File: src/rtl/alu_pkg.sv
// Shared opcode encoding and default operand width for the 8-bit ALU.
package alu_pkg;

    localparam int unsigned ALU_WIDTH = 8;

    typedef enum logic [3:0] {
        OP_ADD  = 4'h0,
        OP_SUB  = 4'h1,
        OP_MUL  = 4'h2,
        OP_DIV  = 4'h3,
        OP_INC  = 4'h4,
        OP_DEC  = 4'h5,
        OP_AND  = 4'h6,
        OP_OR   = 4'h7,
        OP_NOT  = 4'h8,
        OP_XOR  = 4'h9,
        OP_XNOR = 4'hA,
        OP_NAND = 4'hB,
        OP_NOR  = 4'hC,
        OP_SHL  = 4'hD,
        OP_SHR  = 4'hE,
        OP_RSVD = 4'hF
    } alu_op_e;

endpackage

File: src/rtl/alu_core.sv
// Combinational ALU datapath: next result and carry/borrow/overflow flag from opcode and operands.
module alu_core
    import alu_pkg::*;
#(
    parameter int unsigned WIDTH = ALU_WIDTH
) (
    input  logic [3:0]         i_opcode,
    input  logic [WIDTH-1:0]   i_a,
    input  logic [WIDTH-1:0]   i_b,
    output logic [2*WIDTH-1:0] o_result,
    output logic               o_carry
);

    logic [WIDTH:0]     w_sum;
    logic [WIDTH:0]     w_diff;
    logic [WIDTH:0]     w_inc;
    logic [WIDTH:0]     w_dec;
    logic [2*WIDTH-1:0] w_prod;
    logic [WIDTH-1:0]   w_quot;
    logic [WIDTH-1:0]   w_rem;
    logic [WIDTH-1:0]   w_logic;
    logic               w_is_logic;
    logic               w_b_zero;

    // Bit WIDTH of the extended differences is the borrow.
    assign w_sum    = {1'b0, i_a} + {1'b0, i_b};
    assign w_diff   = {1'b0, i_a} - {1'b0, i_b};
    assign w_inc    = {1'b0, i_a} + (WIDTH+1)'(1);
    assign w_dec    = {1'b0, i_a} - (WIDTH+1)'(1);
    assign w_prod   = {{WIDTH{1'b0}}, i_a} * {{WIDTH{1'b0}}, i_b};
    assign w_b_zero = (i_b == '0);
    assign w_quot   = w_b_zero ? '0 : i_a / i_b;
    assign w_rem    = w_b_zero ? '0 : i_a % i_b;

    always_comb begin
        w_logic    = '0;
        w_is_logic = 1'b1;
        case (alu_op_e'(i_opcode))
            OP_AND:  w_logic = i_a & i_b;
            OP_OR:   w_logic = i_a | i_b;
            OP_NOT:  w_logic = ~i_a;
            OP_XOR:  w_logic = i_a ^ i_b;
            OP_XNOR: w_logic = ~(i_a ^ i_b);
            OP_NAND: w_logic = ~(i_a & i_b);
            OP_NOR:  w_logic = ~(i_a | i_b);
            default: w_is_logic = 1'b0;
        endcase
    end

    always_comb begin
        o_result = '0;
        o_carry  = 1'b0;
        case (alu_op_e'(i_opcode))
            OP_ADD: begin
                o_result = {{(WIDTH-1){1'b0}}, w_sum};
                o_carry  = w_sum[WIDTH];
            end
            OP_SUB: begin
                o_result = {{WIDTH{1'b0}}, w_diff[WIDTH-1:0]};
                o_carry  = w_diff[WIDTH];
            end
            OP_MUL: begin
                o_result = w_prod;
                o_carry  = |w_prod[2*WIDTH-1:WIDTH];
            end
            OP_DIV: begin
                o_result = {w_rem, w_quot};
                o_carry  = w_b_zero;
            end
            OP_INC: begin
                o_result = {{(WIDTH-1){1'b0}}, w_inc};
                o_carry  = w_inc[WIDTH];
            end
            OP_DEC: begin
                o_result = {{WIDTH{1'b0}}, w_dec[WIDTH-1:0]};
                o_carry  = w_dec[WIDTH];
            end
            OP_SHL: begin
                o_result = {{WIDTH{1'b0}}, i_a[WIDTH-2:0], 1'b0};
                o_carry  = i_a[WIDTH-1];
            end
            OP_SHR: begin
                o_result = {{WIDTH{1'b0}}, 1'b0, i_a[WIDTH-1:1]};
                o_carry  = i_a[0];
            end
            default: begin
                if (w_is_logic) begin
                    o_result = {{WIDTH{1'b0}}, w_logic};
                end
            end
        endcase
    end

endmodule

File: src/rtl/alu_8_bit.sv
// Registered ALU top: captures the core's result, carry flag and derived zero flag each cycle.
module alu_8_bit
    import alu_pkg::*;
#(
    parameter int unsigned WIDTH = ALU_WIDTH
) (
    input  logic               clk,
    input  logic               rst_n,
    input  logic [3:0]         opcode,
    input  logic [WIDTH-1:0]   operand1,
    input  logic [WIDTH-1:0]   operand2,
    output logic [2*WIDTH-1:0] result,
    output logic               c_flag,
    output logic               z_flag
);

    logic [2*WIDTH-1:0] w_result;
    logic               w_carry;
    logic               w_zero;
    logic [2*WIDTH-1:0] r_result;
    logic               r_c_flag;
    logic               r_z_flag;

    alu_core #(
        .WIDTH (WIDTH)
    ) u_alu_core (
        .i_opcode (opcode),
        .i_a      (operand1),
        .i_b      (operand2),
        .o_result (w_result),
        .o_carry  (w_carry)
    );

    assign w_zero = (w_result == '0);

    always_ff @(posedge clk or negedge rst_n) begin
        if (!rst_n) begin
            r_result <= '0;
            r_c_flag <= 1'b0;
            r_z_flag <= 1'b0;
        end else begin
            r_result <= w_result;
            r_c_flag <= w_carry;
            r_z_flag <= w_zero;
        end
    end

    assign result = r_result;
    assign c_flag = r_c_flag;
    assign z_flag = r_z_flag;

endmodule

File: config.mk
export PLATFORM = asap7
export DESIGN_NAME = alu_8_bit
export DESIGN_NICKNAME = d
export VERILOG_FILES = /design/src/rtl/alu_pkg.sv /design/src/rtl/alu_core.sv /design/src/rtl/alu_8_bit.sv
export SDC_FILE = /design/constraint.sdc
export NUM_CORES = 1
export LEC_CHECK = 0
export BUFFER_PORTS_ARGS = -buffer_cell BUFx2_ASAP7_75t_R
export CAP_MARGIN = 20
export CORE_ASPECT_RATIO = 1.25
export CORE_MARGIN = 1
export CORE_UTILIZATION = 58
export CORNER = WC
export CTS_BUF_LIST = BUFx16f_ASAP7_75t_R
export CTS_CLUSTER_DIAMETER = 25
export DETAILED_ROUTE_END_ITERATION = 6
export PLACE_DENSITY = 0.8
export SLEW_MARGIN = 0
export SYNTH_ARGS = -nofsm -noshare
export SYNTH_HDL_FRONTEND = slang
export SYNTH_HIERARCHICAL = 1
export SYNTH_MINIMUM_KEEP_SIZE = 0
export SYNTH_SLANG_ARGS = --single-unit
File: constraint.sdc
# times in ps, capacitances in fF
create_clock -name clk -period 2450 [get_ports clk]
set_clock_uncertainty 5 [all_clocks]
set_input_delay 490 -clock clk [delete_from_list [all_inputs] [get_ports clk]]
set_output_delay 490 -clock clk [all_outputs]
set_load 1 [all_outputs]
==> results of run 1 <==
-- state kept, by name, summed over array words and instances, names as in the netlist --
name	flops
result	16
c_flag	1
z_flag	1
-- final cells by class --
cell class                 instances  area, um^2
clock inverter                     1      0.0583
multi-input combinational        734        87.2
tap                              110        3.21
tie                               18       0.787
timing repair buffer             151        11.5
inverter                         119        5.28
sequential                        18        6.82
fill                             998        62.1
clock buffer                       3       0.962
-- synth_stat cells (17+ instances only) --
cell type	count	area [um^2]
AND2x2	112	9.80
AND3x1	38	3.32
AO21x1	70	6.12
AO221x1	17	2.48
AO32x1	18	2.10
BUFx2	61	4.45
DFFASRHQNx1	18	6.82
FAx1	51	10.4
INVx1	116	5.07
MAJx2	21	2.76
NAND2x1	50	4.37
NOR2x1	26	2.27
OA211x2	23	2.68
OA21x2	31	3.16
OR2x2	21	1.84
OR3x1	35	3.06
OR4x1	26	2.65
XNOR2x2	55	8.82
-- how the worst max path moves through the flow --
stage,end,slack (ps)
floorplan,z_flag,-167
global placement,z_flag,-40
detailed placement,z_flag,-69
CTS,z_flag,4
global route,z_flag,-44
finish,z_flag,4
-- critical path, delay by kind of cell --
| family | cells | cell delay, ps |
|---|---|---|
| buffers and inverters | 5 | 128 |
| adders and majority gates | 5 | 205 |
| AOI/OAI and AO/OA | 14 | 628 |
| xor gates and xnor gates | 4 | 191 |
| and+or+nand+nor | 17 | 809 |
-- cell usage in the layout, fill, tap and decap left out, drive strengths merged, types with 23 or more instances in the layout --
master and n:
OA211 23, AND3 38, BUF 154, INV 120, XNOR2 56, OR4 26, AO21 72, FA 51
OR3 37, AND2 112, NAND2 50, OA21 31, NOR2 26
-- routing by layer --
metal / global-route usage (%) / vias to the layer above / wire length [um]
M7: 0 / - / 0
M6: 0 / 0 / 2
M5: 2.15 / 2 / 67
M4: 1.71 / 73 / 349
M3: 31.5 / 778 / 1440
M2: 26.8 / 5034 / 712
M1: - / 3380 / -
-- cell families after synthesis --
group / Yosys count / synth area share [%]
simple gates: 343 / 30.1
fa+ha+maj: 72 / 12.6
compound gates: 250 / 30.0
xor+xnor: 69 / 10.6
buf+inv: 187 / 10.2
flops: 18 / 6.51
other cells: 1 / 0.0417
-- report_power, final --
group | internal (mW) | total, mW | leakage [nW] | switching (mW)
clock | 0.00669 | 0.00920 | 21.9 | 0.00249
sequential | 0.00665 | 0.00698 | 38.5 | 0.000291
combinational | 0.0382 | 0.0779 | 1200 | 0.0385
-- through the flow --
step           hold WS [ps]  std cells  instance area, um^2
4_1_cts                 452       1147                  115
2_1_floorplan           457        957                  106
3_5_place_dp            506       1141                  114
3_3_place_gp            506       1141                  114
5_1_grt                 453       1154                  116
6_report                450       1154                  116
-- what timing repair did --
action | CTS | global route
pin swaps | 2 | 16
setup endpoints to repair | 1 | 1
setup buffers | 2 | 7
resized for setup | 1 | 12
==> impl_metrics.env, run 1 <==
export IMPL_area_growth_pct=10.6
export IMPL_preCtsSetupSlack_ps=-69.5
export IMPL_grt_total_usage_pct=13.0
export IMPL_detail_route_antenna_nets=0
export IMPL_ir_drop_v=0.000316
export IMPL_synth_distinct_cells=49
export IMPL_status="complete, no violations"
export IMPL_die_w_um=14.0
export IMPL_finalPower_mw=0.0940
export IMPL_setup_ws_ps=4.09
export IMPL_cts_tree="done"
export IMPL_cts_root_buf="BUFx16f"
export IMPL_maxCapViolCount=0
export IMPL_clk_path_buf_depth=2
export IMPL_dr_pass1_iters=4
export IMPL_setup_tns_ps=0
export IMPL_crit_slowest_cell="OR4x2"
export IMPL_cp_arrival_ps=2456
export IMPL_slew_violations=0
export IMPL_timing_worst_setup_path_type="input port to flip-flop"
export IMPL_period_share_pct=99.8
export IMPL_core_um2=178
export IMPL_cp_max_fo=8
export IMPL_die_h_um=17.0
export IMPL_grt_pass1_wl_mm=4.05
export IMPL_cts_sinks=18
export IMPL_powerDensity_nw_per_um2=812
export IMPL_routed_wl_mm=2.58
export IMPL_drc=0
export IMPL_syn_avg_cell_area_um2=0.111
export IMPL_fmax_ghz=0.409
export IMPL_cp_data_required_time_ps=2460
export IMPL_nets=1118
export IMPL_slew_headroom_pct=33.6
export IMPL_fp_row_count=55
export IMPL_floorplan_initialDensity_pct=58.9
export IMPL_final_util_pct=65.1
export IMPL_ios=40
export IMPL_startpoint_type="input port"
export IMPL_routabilityCongestion=0.622
export IMPL_diodes=0
export IMPL_startpoint="operand2[4]"
export IMPL_grt_setup_unrepaired="yes"
export IMPL_vias_per_cell=8.03
export IMPL_drt_first_iter_violations=287
export IMPL_async_flop_share_pct=100
export IMPL_numCtsBuffers=3
export IMPL_hold_buffers=0
export IMPL_synthFlopType="DFFASRHQNx1"
export IMPL_hold_violations=0
export IMPL_min_path_type="input port to asynchronous set/reset pin"
export IMPL_slowest_delay_ps=92
export IMPL_synthesis_area_um2=105
export IMPL_drive_above_1_share_pct=46.3
export IMPL_worst_pin_slew_ps=212
export IMPL_die_area_um2=239
export IMPL_grt_max_degree=30
export IMPL_avgRoutedWirePerCell_um=2.23
export IMPL_io_buffers=39
export IMPL_grt_pass1_vias=8378
export IMPL_synth_seq_area_share_pct=6.51
export IMPL_vias=9267
export IMPL_synth_cells=940
export IMPL_crit_path_end_kind="flip-flop"
export IMPL_ys_warn_count=33
export IMPL_grt_ovfl_total=0
export IMPL_path_clk_slew_ps=13
export IMPL_hpwlAfterDp_mm=2.02
export IMPL_fin_crit_ps=2446
export IMPL_p_leak_nw=1260
export IMPL_htree_levels=1
export IMPL_setup_viol=0
export IMPL_synth_seq_cells=18
Power figures use the tool's default switching activity.
==> inputs of run 2 (changes only) <==
--- a/config.mk
+++ b/config.mk
@@ -5,16 +5,16 @@
 export SDC_FILE = /design/constraint.sdc
 export NUM_CORES = 1
 export LEC_CHECK = 0
-export BUFFER_PORTS_ARGS = -buffer_cell BUFx2_ASAP7_75t_R
+export BUFFER_PORTS_ARGS = -buffer_cell BUFx3_ASAP7_75t_R
 export CAP_MARGIN = 20
 export CORE_ASPECT_RATIO = 1.25
-export CORE_MARGIN = 1
+export CORE_MARGIN = 1.5
 export CORE_UTILIZATION = 58
 export CORNER = WC
 export CTS_BUF_LIST = BUFx16f_ASAP7_75t_R
 export CTS_CLUSTER_DIAMETER = 25
 export DETAILED_ROUTE_END_ITERATION = 6
-export PLACE_DENSITY = 0.8
+export PLACE_DENSITY = 0.83
 export SLEW_MARGIN = 0
 export SYNTH_ARGS = -nofsm -noshare
 export SYNTH_HDL_FRONTEND = slang
==> run 2 against run 1 <==
Effect of this change: power grew 0.25%; global-route usage shrank 1.9 points; routed wire length grew 0.12%; flip-flop and latch count is the same.
==> impl_metrics.env, run 2 (same netlist as run 1, synthesis figures left out) <==
export IMPL_status="complete, no violations"
export IMPL_placed_cells=1132
export IMPL_fin_crit_ps=2445
export IMPL_final_common_cell="INVx1"
export IMPL_p_int_mw=0.0517
export IMPL_p_seq_share_pct=7.4
export IMPL_cp_data_required_time_ps=2461
export IMPL_hold_violations=0
export IMPL_num_fill_cells=958
export IMPL_setup_tns_ps=0
export IMPL_pwr_share_clk_pct=9.8
export IMPL_multi_input_area_um2=87.2
export IMPL_grt_pass1_vias=8330
export IMPL_critPathBufInv=6
export IMPL_area_growth_pct=10.4
export IMPL_htree_levels=1
export IMPL_fp_row_count=55
export IMPL_finalPower_mw=0.0943
export IMPL_wl_m4_um=344
export IMPL_vias=9180
export IMPL_core_um2=178
export IMPL_avgRoutedWirePerCell_um=2.26
export IMPL_grt_total_usage_pct=11.1
export IMPL_detail_route_antenna_nets=0
export IMPL_cts_root_buf="BUFx16f"
export IMPL_diodes=0
export IMPL_placed_area_um2=114
export IMPL_final_cell_mix="INVx1 (115), AND2x2 (112), BUFx2 (91), AO21x1 (70), XNOR2x2 (55)"
export IMPL_hold_buffers=0
export IMPL_numCtsBuffers=3
export IMPL_clk_path_buf_depth=2
export IMPL_period_share_pct=99.8
export IMPL_min_path_type="input port to asynchronous set/reset pin"
export IMPL_vias_per_cell=8.04
export IMPL_io_buffers=39
export IMPL_final_util_pct=65.0
export IMPL_ir_drop_v=0.000276
export IMPL_drc=0
export IMPL_slew_headroom_pct=33.2
export IMPL_die_h_um=18.0
export IMPL_instances_no_fill=1142
export IMPL_nets=1106
export IMPL_setup_viol=0
export IMPL_worst_pin_slew_ps=214
export IMPL_combPwrFrac_pct=82.8
export IMPL_powerDensity_nw_per_um2=815
export IMPL_die_area_um2=271
export IMPL_slew_violations=0
export IMPL_hpwlAfterDp_mm=2.01
export IMPL_cp_arrival_ps=2455
export IMPL_p_leak_nw=1280
export IMPL_drive_above_1_share_pct=45.6
export IMPL_crit_slowest_cell="OR4x2"
export IMPL_grt_ovfl_total=0
export IMPL_crit_path_end_kind="flip-flop"
export IMPL_switching_share_pct=43.8
export IMPL_ios=40
export IMPL_path_delay_family="compound AO/OA/AOI/OAI gates"
export IMPL_slowest_delay_ps=95
export IMPL_switchingPower_mw=0.0413
export IMPL_die_w_um=15.0
export IMPL_seq_area_um2=6.82
export IMPL_path_clk_slew_ps=13
export IMPL_wl_m2_um=731
export IMPL_cp_max_fo=8
export IMPL_dr_pass1_iters=4
export IMPL_startpoint_type="input port"
export IMPL_fin_area_um2=116
export IMPL_floorplan_initialDensity_pct=58.9
export IMPL_grt_max_degree=41
export IMPL_timing_worst_setup_path_type="input port to flip-flop"
export IMPL_wl_m3_mm=1.43
export IMPL_cts_tree="done"
export IMPL_grt_pass1_wl_mm=4.03
export IMPL_largest_reg_flops=16
export IMPL_maxCapViolCount=0
export IMPL_cts_sinks=18
export IMPL_grt_setup_unrepaired="yes"
export IMPL_routabilityCongestion=0.621
export IMPL_fmax_ghz=0.409
export IMPL_topRoutingLayerUsed="M6"
export IMPL_drt_first_iter_violations=231
export IMPL_routed_wl_mm=2.58
==> run 2: changes by cell type in the layout (fill, tap and decap cells not counted) <==
| cell | change |
|---|---|
| BUFx2 | -51 |
| BUFx5 | +1 |
| BUFx6f | +1 |
| BUFx3 | +37 |
==> run 2: through the flow <==
step	worst slack [ps]	hold WS [ps]
2_1_floorplan	-167	457
3_3_place_gp	-27.5	494
3_5_place_dp	-60.9	494
4_1_cts	1.69	441
5_1_grt	-34.8	441
6_report	5.36	440
==> run 2: power by group through the flow <==
| stage | Combinational (mW) | Clock [mW] | Sequential (mW) |
|---|---|---|---|
| 2_1_floorplan | 0.0641 | 0 | 0.00703 |
| 3_3_place_gp | 0.0766 | 0 | 0.00706 |
| 3_5_place_dp | 0.0774 | 0 | 0.00706 |
| 4_1_cts | 0.0776 | 0.00926 | 0.00698 |
| 5_1_grt | 0.0812 | 0.00948 | 0.00703 |
| 6_report | 0.0781 | 0.00921 | 0.00698 |
==> run 2: routing by layer <==
layer / track usage, % / up-vias
M7: 0 / -
M6: 0 / 0
M5: 1.84 / 2
M4: 1.73 / 74
M3: 26.9 / 784
M2: 22.5 / 4966
M1: - / 3354
==> run 2: worst paths after layout <==
| kind | slack [ps] | end | start | cells past startpoint |
|---|---|---|---|---|
| max | 5 | z_flag | operand2[4] | 46 |
| min | 440 | result[11] | rst_n | 1 |
| max in group asynchronous | 1981 | result[14] | rst_n | 1 |
| min in group clk | 558 | result[0] | opcode[3] | 4 |
==> run 2: what timing repair did <==
item                       4_1_cts  5_1_grt
setup endpoints to repair        1        1
gates resized for setup          1        7
pin swaps                        1       23
setup buffers                    1        5
==> run 2: final cells by class <==
| class | count | share of cell area [%] |
|---|---|---|
| Tap cell | 110 | 2.77 |
| Tie cell | 18 | 0.681 |
| Sequential cell | 18 | 5.90 |
| Multi-Input combinational cell | 734 | 75.4 |
| Clock inverter | 1 | 0.0504 |
| Timing Repair Buffer | 139 | 9.77 |
| Inverter | 119 | 4.56 |
| Clock buffer | 3 | 0.832 |
==> inputs of run 3 (changes only) <==
==> constraint.sdc (replaced) <==
# times in ps, capacitances in fF
create_clock -name clk -period 2010 [get_ports clk]
set_clock_uncertainty 5 [all_clocks]
set_input_delay 402 -clock clk [delete_from_list [all_inputs] [get_ports clk]]
set_output_delay 402 -clock clk [all_outputs]
set_load 1 [all_outputs]
==> run 3 against run 2 <==
Effect of this change: combinational power rose by 29%; critical path type unchanged; the run now ends with negative setup slack unresolved; power is 28% higher; sequential share of layout area shrank 0.31 points.
==> impl_metrics.env, run 3 (same netlist as run 1, synthesis figures left out) <==
export IMPL_startpoint_type="input port"
export IMPL_io_buffers=39
export IMPL_grt_total_usage_pct=11.5
export IMPL_floorplan_initialDensity_pct=58.9
export IMPL_cts_tree="done"
export IMPL_core_um2=178
export IMPL_fin_crit_ps=2372
export IMPL_worst_pin_slew_ps=208
export IMPL_status="complete, but fails checks"
export IMPL_clk_path_buf_depth=2
export IMPL_powerDensity_nw_per_um2=989
export IMPL_avgRoutedWirePerCell_um=2.15
export IMPL_die_area_um2=271
export IMPL_area_growth_pct=16.5
export IMPL_grt_ovfl_total=0
export IMPL_placed_cells=1206
export IMPL_grt_pass1_wl_mm=4.16
export IMPL_min_path_type="input port to asynchronous set/reset pin"
export IMPL_largest_reg_flops=16
export IMPL_slew_violations=0
export IMPL_p_leak_nw=1390
export IMPL_setup_viol=10
export IMPL_drt_first_iter_violations=264
export IMPL_htree_levels=1
export IMPL_final_cell_mix="BUFx2 (151), INVx1 (115), AND2x2 (112), AO21x1 (70), BUFx3 (60)"
export IMPL_cp_data_required_time_ps=2021
export IMPL_maxCapViolCount=0
export IMPL_drc=0
export IMPL_path_clk_slew_ps=14
export IMPL_hold_violations=0
export IMPL_ir_drop_v=0.000331
export IMPL_setup_ws_ps=-362
export IMPL_routabilityCongestion=0.612
export IMPL_cts_root_buf="BUFx16f"
export IMPL_numCtsBuffers=3
export IMPL_die_w_um=15.0
export IMPL_cp_max_fo=8
export IMPL_cts_sinks=18
export IMPL_detail_route_antenna_nets=0
export IMPL_diodes=0
export IMPL_slowest_delay_ps=91
export IMPL_drive_above_1_share_pct=49.6
export IMPL_grt_setup_unrepaired="yes"
export IMPL_dr_pass1_iters=4
export IMPL_fmax_ghz=0.422
export IMPL_nets=1188
export IMPL_wl_m3_mm=1.47
export IMPL_vias=9344
export IMPL_period_share_pct=118
export IMPL_routed_wl_mm=2.63
export IMPL_slew_headroom_pct=34.9
export IMPL_final_common_cell="BUFx2"
export IMPL_fin_area_um2=122
export IMPL_violations="negative setup slack"
export IMPL_fp_row_count=55
export IMPL_ios=40
export IMPL_timing_worst_setup_path_type="input port to flip-flop"
export IMPL_grt_pass1_vias=8789
export IMPL_crit_slowest_cell="OR4x2"
export IMPL_placed_area_um2=119
export IMPL_cp_arrival_ps=2383
export IMPL_hpwlAfterDp_mm=2.10
export IMPL_die_h_um=18.0
export IMPL_final_util_pct=68.6
export IMPL_instances_no_fill=1224
export IMPL_crit_path_end_kind="flip-flop"
export IMPL_grt_max_degree=41
export IMPL_wl_m2_um=723
export IMPL_vias_per_cell=7.63
export IMPL_wl_m4_um=373
==> run 3: how the worst max path moves through the flow <==
stage	slack [ps]	endpoint	depth (start not counted)	start
after CTS	-340	z_flag	45	operand2[4]
after detailed placement	-409	z_flag	45	operand2[7]
after global routing	-407	z_flag	45	operand2[4]
after floorplan	-518	z_flag	49	operand2[7]
after global placement	-374	z_flag	45	operand2[7]
final	-362	z_flag	45	operand2[4]
==> run 3: area by class of cell <==
cell class | count | area [um^2]
tap | 110 | 3.21
inverter | 119 | 5.28
tie | 18 | 0.787
timing repair buffer | 221 | 17.7
multi-input combinational | 734 | 87.2
fill | 922 | 55.9
sequential | 18 | 6.82
clock buffer | 3 | 0.962
clock inverter | 1 | 0.0583
==> run 3: routing by layer <==
layer / vias up / track usage [%] / share of wire [%]
M1: 3518 / - / -
M2: 5018 / 23.2 / 27
M3: 726 / 27.9 / 56
M4: 82 / 2.08 / 14
M5: 0 / 1.89 / 2.7
M6: 0 / 0 / 0
M7: - / 0 / 0
==> run 3: metrics by stage <==
| stage | hold slack (ps) | setup TNS [ps] | setup slack, ps | total power [mW] |
|---|---|---|---|---|
| final | 352 | -2568 | -362 | 0.121 |
| after detailed placement | 407 | -2934 | -409 | 0.107 |
| after global routing | 353 | -3026 | -407 | 0.125 |
| after floorplan | 369 | -3467 | -518 | 0.0864 |
| after global placement | 406 | -2641 | -374 | 0.106 |
| after CTS | 353 | -2333 | -340 | 0.120 |
==> run 3: report_power, final <==
part	internal (mW)	switching [mW]	leakage, nW
logic	0.0514	0.0482	1330
clock network	0.00816	0.00315	21.9
registers	0.00810	0.000377	38.5
total	0.0676	0.0517	1390
==> run 3: what timing repair did <==
action	4_1_cts	5_1_grt
cloned	0	0
pin swaps	15	9
resized for setup	22	7
endpoints found under the setup margin	10	10
hold endpoints to repair	0	0
setup buffers	12	6
hold buffers	0	0
==> run 3: critical path, delay by kind of cell <==
family | cells | cell delay, ps
AO/OA/AOI/OAI | 14 | 634
buffers and inverters | 5 | 129
adder cells (fa/ha/maj) | 5 | 217
AND/OR/NAND/NOR | 17 | 803
XOR/XNOR | 4 | 193
